==> config.mk <==
export PLATFORM = ihp-sg13g2
export DESIGN_NAME = timer_counter
export DESIGN_NICKNAME = d
export VERILOG_FILES = /design/src/rtl/timer_counter_pkg.sv /design/src/rtl/timer_counter.sv
export SDC_FILE = /design/constraint.sdc
export NUM_CORES = 1
export LEC_CHECK = 0
export ABC_AREA = 0
export BUFFER_PORTS_ARGS = -buffer_cell sg13g2_buf_2
export CORE_ASPECT_RATIO = 0.5
export CORE_MARGIN = 20
export CORE_UTILIZATION = 50
export DETAILED_ROUTE_END_ITERATION = 8
export PLACE_DENSITY = 0.87
export SLEW_MARGIN = 20
export SYNTH_ARGS = -nofsm -noshare
export SYNTH_HDL_FRONTEND = slang
export SYNTH_SLANG_ARGS = --single-unit
==> constraint.sdc <==
create_clock -name clk -period 1.7 [get_ports clk]
set_clock_uncertainty 0.2 [all_clocks]
set_input_delay 0.255 -clock clk [delete_from_list [all_inputs] [get_ports clk]]
set_output_delay 0.255 -clock clk [all_outputs]
set_load 0.05 [all_outputs]
==> src/rtl/timer_counter_pkg.sv <==
// Shared definitions for the memory-mapped timer/counter: register offsets,
// FSM state codes, mode codes, instance base addresses and the CTRL field layout.
package timer_counter_pkg;

    localparam int unsigned TC_DATA_W  = 32;
    localparam int unsigned TC_STATE_W = 2;

    // Word offsets selected by addr[3:2]
    localparam logic [1:0] TC_CTRL   = 2'd0;
    localparam logic [1:0] TC_PRESET = 2'd1;
    localparam logic [1:0] TC_COUNT  = 2'd2;

    localparam logic [TC_STATE_W-1:0] TC_IDLE = 2'd0;
    localparam logic [TC_STATE_W-1:0] TC_LOAD = 2'd1;
    localparam logic [TC_STATE_W-1:0] TC_CNT  = 2'd2;
    localparam logic [TC_STATE_W-1:0] TC_INT  = 2'd3;

    localparam logic [1:0] TC_MODE_ONESHOT = 2'b00;
    localparam logic [1:0] TC_MODE_RELOAD  = 2'b01;

    localparam logic [TC_DATA_W-1:0] TC_BASE0 = 32'h0000_7f00;
    localparam logic [TC_DATA_W-1:0] TC_BASE1 = 32'h0000_7f10;

    typedef struct packed {
        logic       im;
        logic [1:0] mode;
        logic       en;
    } tcCtrl_t;

endpackage

==> src/rtl/timer_counter.sv <==
// Timer/counter peripheral: CTRL/PRESET/COUNT register window with a
// down-count FSM and masked interrupt. Optional TC_STATUS_RDBACK_EN exposes
// FSM state and the raw interrupt flag in CTRL read data.
module timer_counter
    import timer_counter_pkg::*;
#(
    parameter logic [TC_DATA_W-1:0] BASE_ADDR = TC_BASE0
) (
    input  logic                 clk,
    input  logic                 reset,
    input  logic [TC_DATA_W-1:0] addr,
    input  logic                 we,
    input  logic [TC_DATA_W-1:0] wdata,
    output logic [TC_DATA_W-1:0] rdata,
    output logic                 irq
);

    logic [TC_STATE_W-1:0] state, stateNext;
    tcCtrl_t               ctrl, ctrlNext;
    logic [TC_DATA_W-1:0]  preset, presetNext;
    logic [TC_DATA_W-1:0]  count, countNext;
    logic                  irqFlag, flagNext;

    logic       hit;
    logic [1:0] regSel;
    logic       wrCtrl;
    logic       wrPreset;
    logic       enEff;
    logic       unusedAddrLsb;

    assign hit           = (addr[TC_DATA_W-1:4] == BASE_ADDR[TC_DATA_W-1:4]);
    assign regSel        = addr[3:2];
    assign wrCtrl        = we && hit && (regSel == TC_CTRL);
    assign wrPreset      = we && hit && (regSel == TC_PRESET);
    assign unusedAddrLsb = ^addr[1:0];

    // Enable seen by the FSM this cycle: a CTRL write acts on the same edge
    assign enEff = wrCtrl ? wdata[0] : ctrl.en;

    always_ff @(posedge clk or negedge reset) begin
        if (!reset) begin
            state   <= TC_IDLE;
            ctrl    <= '0;
            preset  <= '0;
            count   <= '0;
            irqFlag <= 1'b0;
        end else begin
            state   <= stateNext;
            ctrl    <= ctrlNext;
            preset  <= presetNext;
            count   <= countNext;
            irqFlag <= flagNext;
        end
    end

    always_comb begin
        stateNext  = state;
        ctrlNext   = ctrl;
        presetNext = preset;
        countNext  = count;
        flagNext   = irqFlag;

        case (state)
            TC_IDLE: begin
                if (enEff) begin
                    stateNext = TC_LOAD;
                    flagNext  = 1'b0;
                end
            end
            TC_LOAD: begin
                countNext = preset;
                stateNext = TC_CNT;
            end
            TC_CNT: begin
                if (!enEff) begin
                    stateNext = TC_IDLE;
                end else if (count > TC_DATA_W'(1)) begin
                    countNext = count - TC_DATA_W'(1);
                end else begin
                    // Reaching zero always leaves CNT, so the decrement never wraps
                    countNext = '0;
                    flagNext  = 1'b1;
                    stateNext = TC_INT;
                end
            end
            TC_INT: begin
                stateNext = TC_IDLE;
                if (ctrl.mode == TC_MODE_ONESHOT) begin
                    ctrlNext.en = 1'b0;
                end else begin
                    flagNext = 1'b0;
                end
            end
            default: stateNext = TC_IDLE;
        endcase

        // Software writes override the FSM's own enable clear
        if (wrCtrl) begin
            ctrlNext = tcCtrl_t'(wdata[3:0]);
        end
        if (wrPreset) begin
            presetNext = wdata;
        end
    end

    always_comb begin
        rdata = '0;
        if (hit) begin
            case (regSel)
`ifdef TC_STATUS_RDBACK_EN
                TC_CTRL:   rdata = {25'b0, irqFlag, state, ctrl};
`else
                TC_CTRL:   rdata = {28'b0, ctrl};
`endif
                TC_PRESET: rdata = preset;
                TC_COUNT:  rdata = count;
                default:   rdata = '0;
            endcase
        end
    end

    assign irq = irqFlag & ctrl.im;

endmodule

==> ihp-sg13g2_excerpts/config.mk <==
# From ihp-sg13g2/config.mk (excerpt)
# The design's config.mk overrides what is set with ?=.
export DONT_USE_CELLS += \
sg13g2_lgcp_1 \
sg13g2_sighold \
sg13g2_slgcp_1 \
sg13g2_dfrbp_2
export IO_PLACER_V ?= Metal2
export IO_PLACER_H ?= Metal3
export MIN_ROUTING_LAYER    ?= Metal2
export MAX_ROUTING_LAYER    ?= Metal5
==> ihp-sg13g2_excerpts/tech.lef <==
# From ihp-sg13g2/lef/sg13g2_tech.lef (excerpt)
LAYER Metal1
  TYPE ROUTING ;
  DIRECTION HORIZONTAL ;
  PITCH 0.42 ;
  WIDTH 0.16 ;
END Metal1
LAYER Metal2
  TYPE ROUTING ;
  DIRECTION VERTICAL ;
  PITCH 0.48 ;
  WIDTH 0.20 ;
END Metal2
LAYER Metal3
  TYPE ROUTING ;
  DIRECTION HORIZONTAL ;
  PITCH 0.42 ;
  WIDTH 0.20 ;
END Metal3
LAYER Metal4
  TYPE ROUTING ;
  DIRECTION VERTICAL ;
  PITCH 0.48 ;
  WIDTH 0.20 ;
END Metal4
LAYER Metal5
  TYPE ROUTING ;
  DIRECTION HORIZONTAL ;
  PITCH 0.42 ;
  WIDTH 0.20 ;
END Metal5
# From ihp-sg13g2/lef/sg13g2_stdcell.lef (excerpt)
SITE CoreSite
  CLASS CORE ;
  SIZE 0.48 BY 3.78 ;
END CoreSite
==> ihp-sg13g2_excerpts/setRC.tcl <==
# From ihp-sg13g2/setRC.tcl (excerpt)
# Resistance in kohm and capacitance in pF, per um of wire. Final timing uses extracted values instead.
set_layer_rc -layer Metal2 -resistance 2.53519E-03 -capacitance 1.69121E-04
set_layer_rc -layer Metal3 -resistance 1.54329E-03 -capacitance 1.82832E-04
set_layer_rc -layer Metal4 -resistance 6.31424E-04 -capacitance 1.66454E-04
set_layer_rc -layer Metal5 -resistance 6.84051E-04 -capacitance 8.57431E-05
set_wire_rc -signal -resistance 2.07259E-03 -capacitance 1.73072E-04
set_wire_rc -clock -resistance 2.48603E-03 -capacitance 1.44812E-04
==> ihp-sg13g2_excerpts/cells.lib <==
/* Excerpt of the cell library that the flow read, with its values unchanged. Cells: for some kinds
   of gate, the type with the most total area after synthesis (run 1). It also covers part of the
   worst setup path after synthesis (run 1). Delay tables are given for some arcs of that path, cut
   to the rows and columns near its slews and loads. Everything else is left out. */
/* ihp-sg13g2/lib/sg13g2_stdcell_typ_1p20V_25C.lib */
library (sg13g2_stdcell_typ_1p20V_25C) {
  delay_model : table_lookup;
  capacitive_load_unit (1,pf);
  leakage_power_unit : "1pW";
  time_unit : "1ns";
  voltage_unit : "1V";
  nom_temperature : 25;
  nom_voltage : 1.2;
  operating_conditions (sg13g2_stdcell_typ_1p20V_25C) {
    process : 1;
    temperature : 25;
    voltage : 1.2;
  }
  lu_table_template (TIMING_DELAY_7x7ds1) {
    variable_1 : input_net_transition;
    variable_2 : total_output_net_capacitance;
  }
  cell (sg13g2_a22oi_1) {
    area : 10.8486;
    cell_leakage_power : 138.865;
    pin (Y) {
      direction : "output";
      function : "!((A1*A2)+(B1*B2))";
    }
    pin (A1) {
      direction : "input";
      capacitance : 0.00310361;
      rise_capacitance : 0.00308057;
      fall_capacitance : 0.00312665;
    }
    pin (A2) {
      direction : "input";
      capacitance : 0.00309569;
      rise_capacitance : 0.00314706;
      fall_capacitance : 0.00304433;
    }
    pin (B1) {
      direction : "input";
      capacitance : 0.00303787;
      rise_capacitance : 0.00317505;
      fall_capacitance : 0.0029007;
    }
    pin (B2) {
      direction : "input";
      capacitance : 0.00301539;
      rise_capacitance : 0.00307879;
      fall_capacitance : 0.002952;
    }
  }
  cell (sg13g2_and4_1) {
    area : 14.5152;
    pin (X) {
      direction : "output";
      function : "(A*B*C*D)";
      timing () {
        related_pin : "D";
        timing_sense : positive_unate;
        timing_type : combinational;
        cell_rise (TIMING_DELAY_7x7ds1) {
          index_1 ("0.0186, 0.0966");
          index_2 ("0.001, 0.0234, 0.039");
          values ( \
            "0.139669, 0.222515, 0.268042", \
            "0.167619, 0.250848, 0.296248" \
          );
        }
      }
    }
    pin (A) {
      direction : "input";
      capacitance : 0.00236977;
      rise_capacitance : 0.0023564;
      fall_capacitance : 0.00238314;
    }
    pin (B) {
      direction : "input";
      capacitance : 0.00249579;
      rise_capacitance : 0.00253026;
      fall_capacitance : 0.00246131;
    }
    pin (C) {
      direction : "input";
      capacitance : 0.00249119;
      rise_capacitance : 0.00253497;
      fall_capacitance : 0.00244741;
    }
    pin (D) {
      direction : "input";
      capacitance : 0.00249915;
      rise_capacitance : 0.00255237;
      fall_capacitance : 0.00244592;
    }
  }
  cell (sg13g2_buf_1) {
    area : 7.2576;
    pin (X) {
      direction : "output";
      function : "A";
      timing () {
        related_pin : "A";
        timing_sense : positive_unate;
        timing_type : combinational;
        cell_fall (TIMING_DELAY_7x7ds1) {
          index_1 ("0.0186, 0.0966, 0.174");
          index_2 ("0.001, 0.0234, 0.039");
          values ( \
            "0.0526983, 0.107891, 0.142774", \
            "0.0854813, 0.142136, 0.177085", \
            "0.105421, 0.163464, 0.198522" \
          );
        }
      }
    }
    pin (A) {
      direction : "input";
      capacitance : 0.00226339;
      rise_capacitance : 0.00229273;
      fall_capacitance : 0.00223405;
    }
  }
  cell (sg13g2_buf_8) {
    area : 23.5872;
    cell_leakage_power : 692.69;
    pin (X) {
      direction : "output";
      function : "A";
    }
    pin (A) {
      direction : "input";
      capacitance : 0.00856578;
      rise_capacitance : 0.00870885;
      fall_capacitance : 0.00842272;
    }
  }
  cell (sg13g2_dfrbpq_1) {
    area : 48.9888;
    cell_leakage_power : 510.516;
    pin (Q) {
      direction : "output";
      function : "IQ";
    }
    pin (CLK) {
      direction : "input";
      capacitance : 0.00276968;
      rise_capacitance : 0.00296935;
      fall_capacitance : 0.00253673;
    }
    pin (D) {
      direction : "input";
      capacitance : 0.00141962;
      rise_capacitance : 0.00140953;
      fall_capacitance : 0.00142972;
    }
    pin (RESET_B) {
      direction : "input";
      capacitance : 0.00508666;
      rise_capacitance : 0.00509659;
      fall_capacitance : 0.00507838;
    }
    ff (IQ,IQN) {
      clear : "RESET_B'";
      clocked_on : "CLK";
      next_state : "D";
    }
  }
  cell (sg13g2_mux2_1) {
    area : 18.144;
    cell_leakage_power : 246.339;
    pin (X) {
      direction : "output";
      function : "(!S*A0)+(S*A1)";
    }
    pin (A0) {
      direction : "input";
      capacitance : 0.00278055;
      rise_capacitance : 0.00282301;
      fall_capacitance : 0.00273808;
    }
    pin (A1) {
      direction : "input";
      capacitance : 0.00288461;
      rise_capacitance : 0.0029269;
      fall_capacitance : 0.00284232;
    }
    pin (S) {
      direction : "input";
      capacitance : 0.00505031;
      rise_capacitance : 0.00509659;
      fall_capacitance : 0.00500403;
    }
  }
  cell (sg13g2_nand4_1) {
    area : 10.8864;
    pin (Y) {
      direction : "output";
      function : "!(A*B*C*D)";
      timing () {
        related_pin : "C";
        timing_sense : negative_unate;
        timing_type : combinational;
        cell_fall (TIMING_DELAY_7x7ds1) {
          index_1 ("0.0186, 0.0966");
          index_2 ("0.001, 0.0234");
          values ( \
            "0.0791897, 0.257114", \
            "0.10484, 0.287102" \
          );
        }
      }
    }
    pin (A) {
      direction : "input";
      capacitance : 0.00287103;
      rise_capacitance : 0.00290247;
      fall_capacitance : 0.00283958;
    }
    pin (B) {
      direction : "input";
      capacitance : 0.00301034;
      rise_capacitance : 0.00310698;
      fall_capacitance : 0.00291369;
    }
    pin (C) {
      direction : "input";
      capacitance : 0.00302907;
      rise_capacitance : 0.00313842;
      fall_capacitance : 0.00291972;
    }
    pin (D) {
      direction : "input";
      capacitance : 0.00299934;
      rise_capacitance : 0.00312127;
      fall_capacitance : 0.00287742;
    }
  }
  cell (sg13g2_nor2_1) {
    area : 7.2576;
    cell_leakage_power : 82.9235;
    pin (Y) {
      direction : "output";
      function : "!(A+B)";
      timing () {
        related_pin : "A";
        timing_sense : negative_unate;
        timing_type : combinational;
        cell_rise (TIMING_DELAY_7x7ds1) {
          index_1 ("0.0966, 0.174, 0.3294");
          index_2 ("0.0234, 0.039, 0.0648, 0.108");
          values ( \
            "0.20404, 0.294121, 0.442904, 0.691418", \
            "0.231196, 0.322426, 0.471306, 0.720053", \
            "0.278964, 0.376611, 0.528871, 0.778382" \
          );
        }
      }
    }
    pin (A) {
      direction : "input";
      capacitance : 0.00304068;
      rise_capacitance : 0.00301218;
      fall_capacitance : 0.00306918;
    }
    pin (B) {
      direction : "input";
      capacitance : 0.00291906;
      rise_capacitance : 0.00299277;
      fall_capacitance : 0.00284534;
    }
  }
  cell (sg13g2_or3_1) {
    area : 12.7008;
    pin (X) {
      direction : "output";
      function : "(A+B+C)";
      timing () {
        related_pin : "B";
        timing_sense : positive_unate;
        timing_type : combinational;
        cell_fall (TIMING_DELAY_7x7ds1) {
          index_1 ("0.0186, 0.0966, 0.174");
          index_2 ("0.001, 0.0234");
          values ( \
            "0.128107, 0.203094", \
            "0.156272, 0.231527", \
            "0.177169, 0.254006" \
          );
        }
      }
    }
    pin (A) {
      direction : "input";
      capacitance : 0.00259423;
      rise_capacitance : 0.00260481;
      fall_capacitance : 0.00258366;
    }
    pin (B) {
      direction : "input";
      capacitance : 0.00252763;
      rise_capacitance : 0.00256438;
      fall_capacitance : 0.00249088;
    }
    pin (C) {
      direction : "input";
      capacitance : 0.00240308;
      rise_capacitance : 0.00249939;
      fall_capacitance : 0.00230678;
    }
  }
}
* Use of the excerpt's cells after synthesis (run 1) *
instances and area
  cell type         number  area of all instances (um^2)
  dfrbpq_1          71      3,478.2
  a22oi_1           80      867.9
  mux2_1            42      762.0
  buf_8             19      448.2
  nor2_1            48      348.4
  buf_1             20      145.2
  nand4_1           11      119.8
  or3_1             3       38.1
  and4_1            2       29.0
  other types (26)  198     1,992.2
  total             494     8,228.9

* Slew, load and delay along the worst setup path after synthesis (run 1) *
Ideal clock, no wire load.

start of the path
  path kind = input-to-output
  input arrival = 0.2550 ns

arcs
  cell type  timing arc  edge in and out  slew at the input (ns)  output load (pF)  arc delay (ns)
  and4_1     D->X        rise->rise       0.0000                  0.0031            0.1409
  nand4_1    C->Y        rise->fall       0.0391                  0.0082            0.1437
  or3_1      B->X        fall->fall       0.1270                  0.0022            0.1687
  buf_1      A->X        fall->fall       0.0330                  0.0187            0.1026
  buf_1      A->X        fall->fall       0.0662                  0.0307            0.1451
  nor2_1     A->Y        fall->rise       0.1018                  0.0500            0.3595

end of the path
  arrival time = 1.3154 ns
  required time = 1.2450 ns
  path slack = -0.0704 ns

==> results of run 1 <==
## worst max-delay path, delay by kind of cell
kind                   cells  cell delay, ns
AND/OR/NAND/NOR            4            0.70
multiplexers               1            0.25
AO/OA/AOI/OAI              1            0.09
buffers and inverters      4            0.41
## report_power, final
| part | total, µW | switching [µW] | internal [µW] |
|---|---|---|---|
| clock | 2040 | 612 | 1420 |
| combinational | 168 | 71.3 | 97.0 |
| sequential | 2260 | 0.000131 | 2260 |
| total | 4460 | 683 | 3780 |
## timing repair
| action | 4_1_cts | 5_1_grt |
|---|---|---|
| endpoints found under the hold margin | 39 | 0 |
| setup buffers | 2 | 12 |
| setup endpoints to repair | 24 | 54 |
| pin swaps | 3 | 15 |
| resized for setup | 2 | 72 |
| hold buffers | 33 | 0 |
## cells in the mapped netlist (8+ instances only)
library cell	instances
sg13g2_a22oi_1	80
sg13g2_dfrbpq_1	71
sg13g2_nor2_1	48
sg13g2_mux2_1	42
sg13g2_nor2b_1	36
sg13g2_o21ai_1	31
sg13g2_nand2_1	24
sg13g2_buf_1	20
sg13g2_nand3_1	20
sg13g2_buf_8	19
sg13g2_and2_1	12
sg13g2_nand4_1	11
sg13g2_nor3_1	10
sg13g2_inv_1	9
sg13g2_nor4_1	8
sg13g2_nor4_2	8
## layer usage
| layer | up-vias | global-route usage, % | wire length, µm |
|---|---|---|---|
| Metal3 | 490 | 15.0 | 9750 |
| Metal2 | 2387 | 23.1 | 11300 |
| Metal1 | 2292 | - | - |
| Metal4 | 21 | 0.318 | 3300 |
| Metal5 | - | 0 | 168 |
## worst paths after layout
kind	slack, ns	to	start
min in group asynchronous	0.36	preset[16]$_DFFE_PN0P_	reset
setup reg to reg	-0.04	count[1]$_DFFE_PN0P_	count[9]$_DFFE_PN0P_
setup / recovery	-0.04	count[6]$_DFFE_PN0P_	addr[25]
max in group asynchronous	0.39	count[10]$_DFFE_PN0P_	reset
hold / removal	0.13	irqFlag$_DFFE_PN0P_	irqFlag$_DFFE_PN0P_
hold reg to reg	0.13	irqFlag$_DFFE_PN0P_	irqFlag$_DFFE_PN0P_
## state kept, by name, summed over array words and instances, names as in the netlist
signal	flops
count	32
preset	32
ctrl	4
state	2
irqFlag	1
## cell families after synthesis
logic type / count (synthesis) / share of synthesized area (%)
buffers and inverters: 57 / 9.55
AND/OR/NAND/NOR: 205 / 23.8
AO/OA/AOI/OAI: 118 / 14.9
multiplexers: 43 / 9.50
flip-flops: 71 / 42.3
## through the flow
stage	util, %	setup WS, ns	hold WS (ns)	area (µm²)
after detailed placement	59.2	-0.172	0.116	9320
after floorplan	-	-0.0704	0.0732	8230
after global routing	71.3	-0.113	0.141	11200
final	71.3	-0.0431	0.131	11200
after CTS	67.9	0.00333	0.125	10700
after global placement	59.2	-0.129	0.104	9320
## cell type report
cell class	count	area (µm²)
sequential	71	3480
inverter	10	56.2
clock buffer	17	749
multi-input combinational	366	4080
clock inverter	9	49.0
timing repair buffer	239	2810
fill	607	4520
==> results.ini, run 1 <==
[detailed_routing]
wirelength_mm = 24.5
dr_total_vias = 5190
vias_per_cell = 7.29
residual_antenna_violating_net_count_after_detailed_routing = 0
first_pass_iters = 5
drt-wirelength-per-cell_um = 34.4
post-route-drc-count = 0
drtIter0Drc = 481

[clock_tree]
cts_max_path_buffers = 2
h-tree-depth = 4
clkTransAtPathRegs_ns = 0.03
clock_latency_on_the_worst_skew_pair_ns = 0.30
clk_root_buffer_cell = sg13g2_buf_8
cts_made_buffers = 17
cts_tree = done
cts_num_sinks = 71

[synthesis]
ys_dominant_reg_cell = sg13g2_dfrbpq_1
cell_type_with_the_largest_total_area_after_synthesis = sg13g2_dfrbpq_1
avgSynthCellArea_um2 = 16.7
synthesis.nets = 561
post_synth_main_area_contributors = sg13g2_dfrbpq_1 (42%), sg13g2_a22oi_1 (11%), sg13g2_mux2_1 (9.3%), sg13g2_buf_8 (5.4%), sg13g2_nor2_1 (4.2%)
synth_sequential_area_ratio_pct = 42.3
yosys_register_bits = 71
ys.warnings.count = 1
synth_top_cell_area_share_pct = 42.3
syn-instance-count = 494
cell_area_after_synthesis_mm2 = 0.00823
netlist-cell-type-count = 35

[sta]
fanout_violations = 1
worst_slack_ns = -0.0431
fmaxAchievable_ghz = 0.574
timing.final.crit_period_ns = 1.74
report.final.hold_viol_count = 0
setup_repair_after_global_routing_missed_its_margin = true
finalMaxSlewViolations = 0
timing_worst_slew_pin_value_ns = 0.290
fin_crit_sh_pct = 103
fin_tns_setup_ns = -0.322
max_slew_margin_pct = 88.4
setup_viol = 20

[global_route]
grt_pass1_wl_mm = 31.6
global_route_usage_sum_pct = 9.38
grt_antenna_before_repair = 0
pin_count_of_the_biggest_net_entering_global_routing = 17
grt_remaining_overflow = 0
first_global_vias = 4660

[setup_path]
setup.worst_path.end_class = flip-flop
timing_worst_setup_path_type = in2reg
setup.worst_path.start_class = input pin
path_max_fanout = 6
cp_slowest_stage_delay_ns = 0.25
crit_chain = buf_2, nor4_2, nand3_1, buf_1, buf_1, nor4_2, mux2_1, nor2_2, buf_2, o21ai_1
crit_path_top_delay_cell = sg13g2_mux2_1
r2r.worst_path.cells = 9
worst-endpoint-arrival_ns = 1.72
worst_ep_required_time_ns = 1.67

[outcome]
run_status = finished, violations left
violations = fanout limit, setup timing

[die]
well_tap_count = 0
initial_utilization_pct = 52.3
die-height_um = 131
std_cell_rows = 23
ioPinCount = 100
chipWidth_um = 221
fp.dieArea_mm2 = 0.0290
core_area_mm2 = 0.0157

[run]
cap_violations = 0

[pwr]
p_total_uw = 4460
leakagePower_uw = 0.408
ir_drop_mv = 14.6
power-per-cell-area_mw_per_mm2 = 398

[layout]
layout.cells.most_common = sg13g2_buf_2
area.growth.synth_to_final_pct = 36.2
antenna_cells_inserted = 0
mostFrequentLayoutCells = sg13g2_buf_2 (93), sg13g2_a22oi_1 (80), sg13g2_dfrbpq_1 (71)
num-nets-final = 772
final_cell_count_no_fill = 712
post_route_cells_drive_above_1_share_pct = 27.5

[place]
global_placer_s_final_weighted_congestion = 0.571
half_perimeter_wire_length_after_detailed_placement_mm = 15.3
port-buffer-count = 97
cell_count_after_placement = 639

[hold_path]
hold_class = reg2reg
number_of_cells_on_the_worst_hold_path = 2

(Power assumes the default switching activity.)
==> run 2: changes to the inputs <==
--- a/config.mk
+++ b/config.mk
@@ -10,6 +10,7 @@
 export CORE_ASPECT_RATIO = 0.5
 export CORE_MARGIN = 20
 export CORE_UTILIZATION = 50
+export CTS_CLUSTER_DIAMETER = 60
 export DETAILED_ROUTE_END_ITERATION = 8
 export PLACE_DENSITY = 0.87
 export SLEW_MARGIN = 20
==> constraint.sdc (replaced) <==
create_clock -name clk -period 1.7 [get_ports clk]
set_clock_uncertainty 0.2 [all_clocks]
set_input_delay 0.255 -clock clk [delete_from_list [all_inputs] [get_ports clk]]
set_output_delay 0.255 -clock clk [all_outputs]
set_load 0.02 [all_outputs]
==> run 2 against run 1 <==
  * The run still ends with fanout limit, setup timing unresolved
  * Combinational power up 7%
  * Die area unchanged
  * Fmax down 4.7%
  * Sequential share of layout area down 0.66 points
  * Via count up 6.0%
  * Critical path depth down 1
  * Total power up 0.94%
  * Sequential power about the same
  * First-iteration DRC count up 45%
  * Non-clock buffer count up 12
  * Cell count up 1.7%
  * Worst setup slack worse by 0.086 ns
  * Critical endpoint is now count[12]$_DFFE_PN0P_
==> results.ini, run 2 (synthesis gave the netlist of run 1 again) <==
[clock_tree]
cts_made_buffers = 17  ; unchanged
clock_latency_on_the_worst_skew_pair_ns = 0.30  ; about the same
cts_num_sinks = 71  ; unchanged
cts_max_path_buffers = 2  ; unchanged
h-tree-depth = 4  ; unchanged
clkTransAtPathRegs_ns = 0.03  ; about the same
cts_tree = done  ; unchanged
clk_root_buffer_cell = sg13g2_buf_8  ; unchanged

[detailed_routing]
drtIter0Drc = 699  ; was 481
first_pass_iters = 5  ; unchanged
residual_antenna_violating_net_count_after_detailed_routing = 0  ; unchanged
dr_total_vias = 5503  ; was 5,190
wirelength_mm = 27.5  ; was 24.5 mm
post-route-drc-count = 0  ; unchanged
drt-wirelength-per-cell_um = 38.0  ; was 34.4 µm
vias_per_cell = 7.60  ; was 7.29

[global_route]
first_global_vias = 4881  ; was 4,660
grt_use_metal4_pct = 1.21  ; was 0.318%
grt_remaining_overflow = 0  ; unchanged
gr-max-usage-layer = Metal2  ; unchanged
grt_util_metal3_pct = 15.4  ; was 15.0%
grt_pass1_wl_mm = 34.4  ; was 31.6 mm
pin_count_of_the_biggest_net_entering_global_routing = 17  ; unchanged
metal2_capacity_usage_during_global_routing_pct = 25.6  ; was 23.1%
global_route_usage_sum_pct = 10.3  ; was 9.38%
grt_antenna_before_repair = 0  ; unchanged

[layout]
largest_registers = count x32, preset x32, ctrl x4  ; unchanged
final_util_pct = 72.9  ; was 71.3%
layout.cells.most_common = sg13g2_buf_2  ; unchanged
antenna_cells_inserted = 0  ; unchanged
num-nets-final = 784  ; was 772
final_cell_count_no_fill = 724  ; was 712
mostFrequentLayoutCells = sg13g2_buf_2 (101), sg13g2_a22oi_1 (80), sg13g2_buf_1 (75)  ; was sg13g2_buf_2 (93), sg13g2_a22oi_1 (80), sg13g2_dfrbpq_1 (71)
post_route_cells_drive_above_1_share_pct = 30.1  ; was 27.5%
stdcell_area_mm2 = 0.0115  ; was 0.0112 mm²
area.growth.synth_to_final_pct = 39.3  ; was 36.2%
filler_cell_count = 579  ; was 607

[setup_path]
critical_path.startpoint = count[19]$_DFFE_PN0P_  ; was addr[25]
worst_path_dominant_cell_family = simple AND/OR/NAND/NOR gates  ; unchanged
crit_path_top_delay_cell = sg13g2_dfrbpq_1  ; was sg13g2_mux2_1
setup.worst_path.end_class = flip-flop  ; unchanged
setup.worst_path.start_class = flip-flop  ; was input pin
cp.buffers_inverters = 3  ; was 4
r2r.worst_path.cells = 9  ; unchanged
path_max_fanout = 8  ; was 6
r2r_setup_slack_ns = -0.13  ; was -0.04 ns
cp_slowest_stage_delay_ns = 0.23  ; was 0.25 ns
crit_chain = nor4_2, nand4_1, buf_2, nor3_2, nor2_2, buf_8, buf_2, a22oi_1, o21ai_1  ; was buf_2, nor4_2, nand3_1, buf_1, buf_1, nor4_2, mux2_1, nor2_2, buf_2, o21ai_1
timing.critical_path.depth = 9  ; was 10
worst-endpoint-arrival_ns = 1.79  ; was 1.72 ns
worst_flop_to_flop_path_startpoint = count[19]$_DFFE_PN0P_  ; was count[9]$_DFFE_PN0P_
timing_worst_setup_path_type = reg2reg  ; was in2reg
worst_ep_required_time_ns = 1.66  ; was 1.67 ns
setup.worst_path.end = count[12]$_DFFE_PN0P_  ; was count[6]$_DFFE_PN0P_
critical_path.most_common_cell = sg13g2_buf_2
reg2reg_to = count[12]$_DFFE_PN0P_  ; was count[1]$_DFFE_PN0P_

[sta]
timing_worst_slew_pin_value_ns = 0.314  ; was 0.290 ns
timing.final.crit_period_ns = 1.83  ; was 1.74 ns
fin_tns_setup_ns = -1.15  ; was -0.322 ns
report.final.hold_viol_count = 0  ; unchanged
fin_crit_sh_pct = 108  ; was 103%
fmaxAchievable_ghz = 0.547  ; was 0.574 GHz
fanout_violations = 1  ; unchanged
setup_viol = 22  ; was 20
worst_slack_ns = -0.129  ; was -0.0431 ns
finalMaxSlewViolations = 0  ; unchanged
max_slew_margin_pct = 87.5  ; was 88.4%
setup_repair_after_global_routing_missed_its_margin = true  ; unchanged

[hold_path]
hold_class = in2async  ; was reg2reg

[die]
std_cell_rows = 23  ; unchanged
core_area_mm2 = 0.0157  ; unchanged
well_tap_count = 0  ; unchanged
die-height_um = 131  ; unchanged
fp.dieArea_mm2 = 0.0290  ; unchanged
initial_utilization_pct = 52.3  ; unchanged
chipWidth_um = 221  ; unchanged
ioPinCount = 100  ; unchanged

[place]
half_perimeter_wire_length_after_detailed_placement_mm = 15.3  ; about the same
global_placer_s_final_weighted_congestion = 0.572  ; was 0.571
cell_count_after_placement = 643  ; was 639
placed_cell_area_mm2 = 0.00934  ; was 0.00932 mm²
port-buffer-count = 97  ; unchanged

[pwr]
seq_power_share_pct = 50.1  ; was 50.6%
switchingPower_uw = 717  ; was 683 µW
share_clk_of_total_power_pct = 45.9  ; was 45.6%
leakagePower_uw = 0.397  ; was 0.408 µW
p_sw_share_pct = 15.9  ; was 15.3%
ir_drop_mv = 4.21  ; was 14.6 mV
p_total_uw = 4500  ; was 4460 µW
power-per-cell-area_mw_per_mm2 = 393  ; was 398 mW/mm²
cellInternalPower_uw = 3780  ; about the same
comb_power_share_pct = 4.0  ; was 3.8%

[outcome]
violations = fanout limit, setup timing  ; unchanged
run_status = finished, violations left  ; unchanged

[run]
cap_violations = 0  ; unchanged

[run 2: changes by cell type in the layout (fill, tap and decap cells not counted), moves of 3 or more]
cell,delta
sg13g2_buf_8,-3
sg13g2_nor2_2,+8
sg13g2_buf_1,+5
sg13g2_nor2_1,-8
sg13g2_buf_2,+8
sg13g2_buf_16,+4
[run 2: layer usage]
metal | wire, µm | vias to the layer above
Metal3 | 10600 | 664
Metal1 | - | 2317
Metal2 | 11800 | 2462
Metal5 | 408 | -
Metal4 | 4620 | 60
[run 2: power groups by stage]
stage	Sequential, µW	Combinational, µW	Clock, µW
after global routing	2260	187	2140
after global placement	2280	106	0
after detailed placement	2280	110	0
after floorplan	2280	19.4	0
final	2260	180	2070
after CTS	2260	158	2020
[run 2: how the worst min path moves through the flow]
stage,startpoint,to,slack (ns),cells past startpoint
after floorplan,preset[31]$_DFFE_PN0P_,count[31]$_DFFE_PN0P_,0.07,2
after global placement,count[31]$_DFFE_PN0P_,count[31]$_DFFE_PN0P_,0.10,2
after detailed placement,count[31]$_DFFE_PN0P_,count[31]$_DFFE_PN0P_,0.12,2
after CTS,reset,preset[27]$_DFFE_PN0P_,0.01,1
after global routing,reset,preset[27]$_DFFE_PN0P_,0.006,1
final,reset,preset[25]$_DFFE_PN0P_,0.02,1
[run 2: through the flow]
stage / hold WS [ns] / setup WS (ns)
2_1_floorplan: 0.0732 / 0.00743
3_3_place_gp: 0.101 / -0.109
3_5_place_dp: 0.115 / -0.131
4_1_cts: 0.0126 / 0.0139
5_1_grt: 0.00590 / -0.124
6_report: 0.0187 / -0.129
[run 2: layout make-up]
cell class / count / area, µm² / share of cell area [%]
Clock buffer: 17 / 749 / 6.54
Clock inverter: 9 / 49.0 / 0.427
Inverter: 10 / 56.2 / 0.491
Multi-Input combinational cell: 366 / 4140 / 36.1
Sequential cell: 71 / 3480 / 30.4
Timing Repair Buffer: 251 / 2990 / 26.1
[run 2: timing repair]
item                       CTS  global route
setup endpoints to repair   34            61
resized for setup            6            73
setup buffers                3            22
pin swaps                    5            32
hold endpoints to repair    36             0
hold buffers                32             0
==> run 3: changes to the inputs <==
--- a/config.mk
+++ b/config.mk
@@ -8,11 +8,12 @@
 export ABC_AREA = 0
 export BUFFER_PORTS_ARGS = -buffer_cell sg13g2_buf_2
 export CORE_ASPECT_RATIO = 0.5
-export CORE_MARGIN = 20
+export CORE_MARGIN = 25
 export CORE_UTILIZATION = 50
+export CTS_BUF_LIST = sg13g2_buf_8
 export CTS_CLUSTER_DIAMETER = 60
 export DETAILED_ROUTE_END_ITERATION = 8
-export PLACE_DENSITY = 0.87
+export PLACE_DENSITY = 0.84
 export SLEW_MARGIN = 20
 export SYNTH_ARGS = -nofsm -noshare
 export SYNTH_HDL_FRONTEND = slang
==> constraint.sdc (replaced) <==
create_clock -name clk -period 1.8 [get_ports clk]
set_clock_uncertainty 0.2 [all_clocks]
set_input_delay 0.27 -clock clk [delete_from_list [all_inputs] [get_ports clk]]
set_output_delay 0.27 -clock clk [all_outputs]
set_load 0.02 [all_outputs]
==> run 3 against run 2 <==
  * The run ends with fanout limit unresolved
  * Sequential share of layout area rose by 5.0 points
  * Clock-buffer cell count did not move
  * Die area rose by 13%
  * Clock power fell by 44%
  * Sequential power fell by 6%
  * Combinational power fell by 39%
  * Wire length fell by 31%
==> results.ini, run 3 (synthesis gave the netlist of run 1 again) <==
[clock_tree]
clk_root_buffer_cell = sg13g2_buf_8  ; unchanged
clock_latency_on_the_worst_skew_pair_ns = 0.23  ; was 0.30 ns
cts_max_path_buffers = 2  ; unchanged
cts_tree = done  ; unchanged
clkTransAtPathRegs_ns = 0.03  ; about the same
cts_made_buffers = 17  ; unchanged
cts_num_sinks = 71  ; unchanged
postCtsHoldBufs = 0  ; was 32
h-tree-depth = 4  ; unchanged

[sta]
worst_slack_ns = 0.0861  ; was -0.129 ns
setup_viol = 0  ; was 22
setup_repair_after_global_routing_missed_its_margin = false  ; was true
fin_tns_setup_ns = 0  ; was -1.15 ns
fanout_violations = 1  ; unchanged
timing_worst_slew_pin_value_ns = 0.354  ; was 0.314 ns
report.final.hold_viol_count = 0  ; unchanged
fmaxAchievable_ghz = 0.583
finalMaxSlewViolations = 0  ; unchanged
fin_crit_sh_pct = 95.2
max_slew_margin_pct = 85.9  ; was 87.5%
timing.final.crit_period_ns = 1.71

[setup_path]
r2r.worst_path.cells = 9  ; unchanged
crit_chain = buf_2, and4_1, nand4_1, or3_1, buf_8, buf_2, nor2_1, buf_2  ; was nor4_2, nand4_1, buf_2, nor3_2, nor2_2, buf_8, buf_2, a22oi_1, o21ai_1
setup.worst_path.start_class = input pin  ; was flip-flop
worst_ep_required_time_ns = 1.33  ; was 1.66 ns
cp_slowest_stage_delay_ns = 0.20  ; was 0.23 ns
timing_worst_setup_path_type = in2out  ; was reg2reg
crit_path_top_delay_cell = sg13g2_or3_1  ; was sg13g2_dfrbpq_1
critical_path.most_common_cell = sg13g2_buf_2  ; unchanged
setup.worst_path.end_class = output pin  ; was flip-flop
worst-endpoint-arrival_ns = 1.24  ; was 1.79 ns
reg2reg_to = count[9]$_DFFE_PN0P_  ; was count[12]$_DFFE_PN0P_
worst_flop_to_flop_path_startpoint = count[18]$_DFFE_PN0P_  ; was count[19]$_DFFE_PN0P_
path_max_fanout = 8  ; unchanged
r2r_setup_slack_ns = 0.10  ; was -0.13 ns

[detailed_routing]
first_pass_iters = 5  ; unchanged
drt-wirelength-per-cell_um = 29.0  ; was 38.0 µm
post-route-drc-count = 0  ; unchanged
residual_antenna_violating_net_count_after_detailed_routing = 0  ; unchanged
dr_total_vias = 4348  ; was 5,503
vias_per_cell = 6.65  ; was 7.60
wirelength_mm = 19.0  ; was 27.5 mm
drtIter0Drc = 363  ; was 699

[pwr]
leakagePower_uw = 0.440  ; was 0.397 µW
ir_drop_mv = 4.08  ; was 4.21 mV
power-per-cell-area_mw_per_mm2 = 345  ; was 393 mW/mm²

[die]
die-height_um = 141  ; was 131 µm
std_cell_rows = 23  ; unchanged
fp.dieArea_mm2 = 0.0326  ; was 0.0290 mm²
chipWidth_um = 231  ; was 221 µm
ioPinCount = 100  ; unchanged
core_area_mm2 = 0.0157  ; unchanged
initial_utilization_pct = 52.3  ; unchanged
well_tap_count = 0  ; unchanged

[layout]
filler_cell_count = 802  ; was 579
post_route_cells_drive_above_1_share_pct = 25.8  ; was 30.1%
num-nets-final = 714  ; was 784
sequential_cell_area_mm2 = 0.00348  ; about the same
area.growth.synth_to_final_pct = 19.4  ; was 39.3%
mostFrequentLayoutCells = sg13g2_buf_2 (105), sg13g2_a22oi_1 (80), sg13g2_dfrbpq_1 (71)  ; was sg13g2_buf_2 (101), sg13g2_a22oi_1 (80), sg13g2_buf_1 (75)
antenna_cells_inserted = 0  ; unchanged
multi_input_comb_area_mm2 = 0.00398  ; was 0.00414 mm²
largest_registers = count x32, preset x32, ctrl x4  ; unchanged
layout.cells.most_common = sg13g2_buf_2  ; unchanged

[global_route]
grt_antenna_before_repair = 0  ; unchanged
first_global_vias = 4388  ; was 4,881
global_route_usage_sum_pct = 7.67  ; was 10.3%
pin_count_of_the_biggest_net_entering_global_routing = 17  ; unchanged
grt_pass1_wl_mm = 29.4  ; was 34.4 mm
grt_remaining_overflow = 0  ; unchanged

[place]
global_placer_s_final_weighted_congestion = 0.594  ; was 0.572
half_perimeter_wire_length_after_detailed_placement_mm = 15.1  ; was 15.3 mm
dp_worst_setup_slack_ns = -0.0262  ; was -0.131 ns
port-buffer-count = 97  ; unchanged

[outcome]
violations = fanout limit  ; was fanout limit, setup timing
run_status = finished, violations left  ; unchanged

[run]
cap_violations = 0  ; unchanged

[hold_path]
worst_hold_startpoint = wdata[12]
hold_class = in2reg  ; was in2async
number_of_cells_on_the_worst_hold_path = 2
min_delay_worst_endpoint = preset[12]$_DFFE_PN0P_

## run 3: cell types whose count changed in the layout (fill, tap and decap cells not counted), sizes merged
| cell | previous run | this run |
|---|---|---|
| dlygate4sd3 | 32 | 0 |
| buf | 236 | 198 |
## run 3: report_power, final
part,internal [µW],total (µW),switching (µW)
Combinational,55.1,110,54.8
Clock,701,1150,448
Sequential,2130,2130,0.000111
## run 3: area by class of cell
| cell class | count | area share (%) |
|---|---|---|
| Multi-Input combinational cell | 366 | 40.5 |
| Sequential cell | 71 | 35.4 |
| Timing Repair Buffer | 181 | 19.0 |
| Clock buffer | 17 | 4.08 |
| Inverter | 10 | 0.572 |
| Clock inverter | 9 | 0.498 |
## run 3: timing repair
action,CTS,global route
setup buffers,0,2
setup endpoints to repair,0,28
gates resized for setup,0,1
## run 3: worst max path at each step
| stage | start | end | slack (ns) |
|---|---|---|---|
| 6_report | addr[12] | rdata[30] | 0.09 |
| 5_1_grt | addr[12] | rdata[30] | 0.002 |
| 4_1_cts | addr[24] | rdata[30] | 0.05 |
| 3_5_place_dp | addr[24] | count[21]$_DFFE_PN0P_ | -0.03 |
| 3_3_place_gp | addr[12] | count[21]$_DFFE_PN0P_ | 0.01 |
| 2_1_floorplan | addr[12] | count[28]$_DFFE_PN0P_ | 0.09 |
## run 3: critical path: cells and delay by family
family | cells | cell delay [ns]
buffers and inverters | 4 | 0.39
AND/OR/NAND/NOR | 4 | 0.59
## run 3: routing by layer
layer | vias up | wire [µm] | GRT usage, %
Metal1 | 2172 | - | -
Metal2 | 2026 | 9480 | 18.7
Metal3 | 150 | 8800 | 12.6
Metal4 | 0 | 706 | 0.0407
Metal5 | - | 0 | 0
## run 3: metrics by stage
step           power (µW)  hold WS, ns  util (%)  cell area (µm²)  std cells
3_3_place_gp         2260       0.0976      59.5             9350        626
5_1_grt              3470       0.0102      62.5             9830        654
3_5_place_dp         2260        0.103      59.5             9350        626
6_report             3390       0.0304      62.5             9830        654
2_1_floorplan        2170       0.0732         -             8230        494
4_1_cts              3400       0.0150      62.3             9800        652
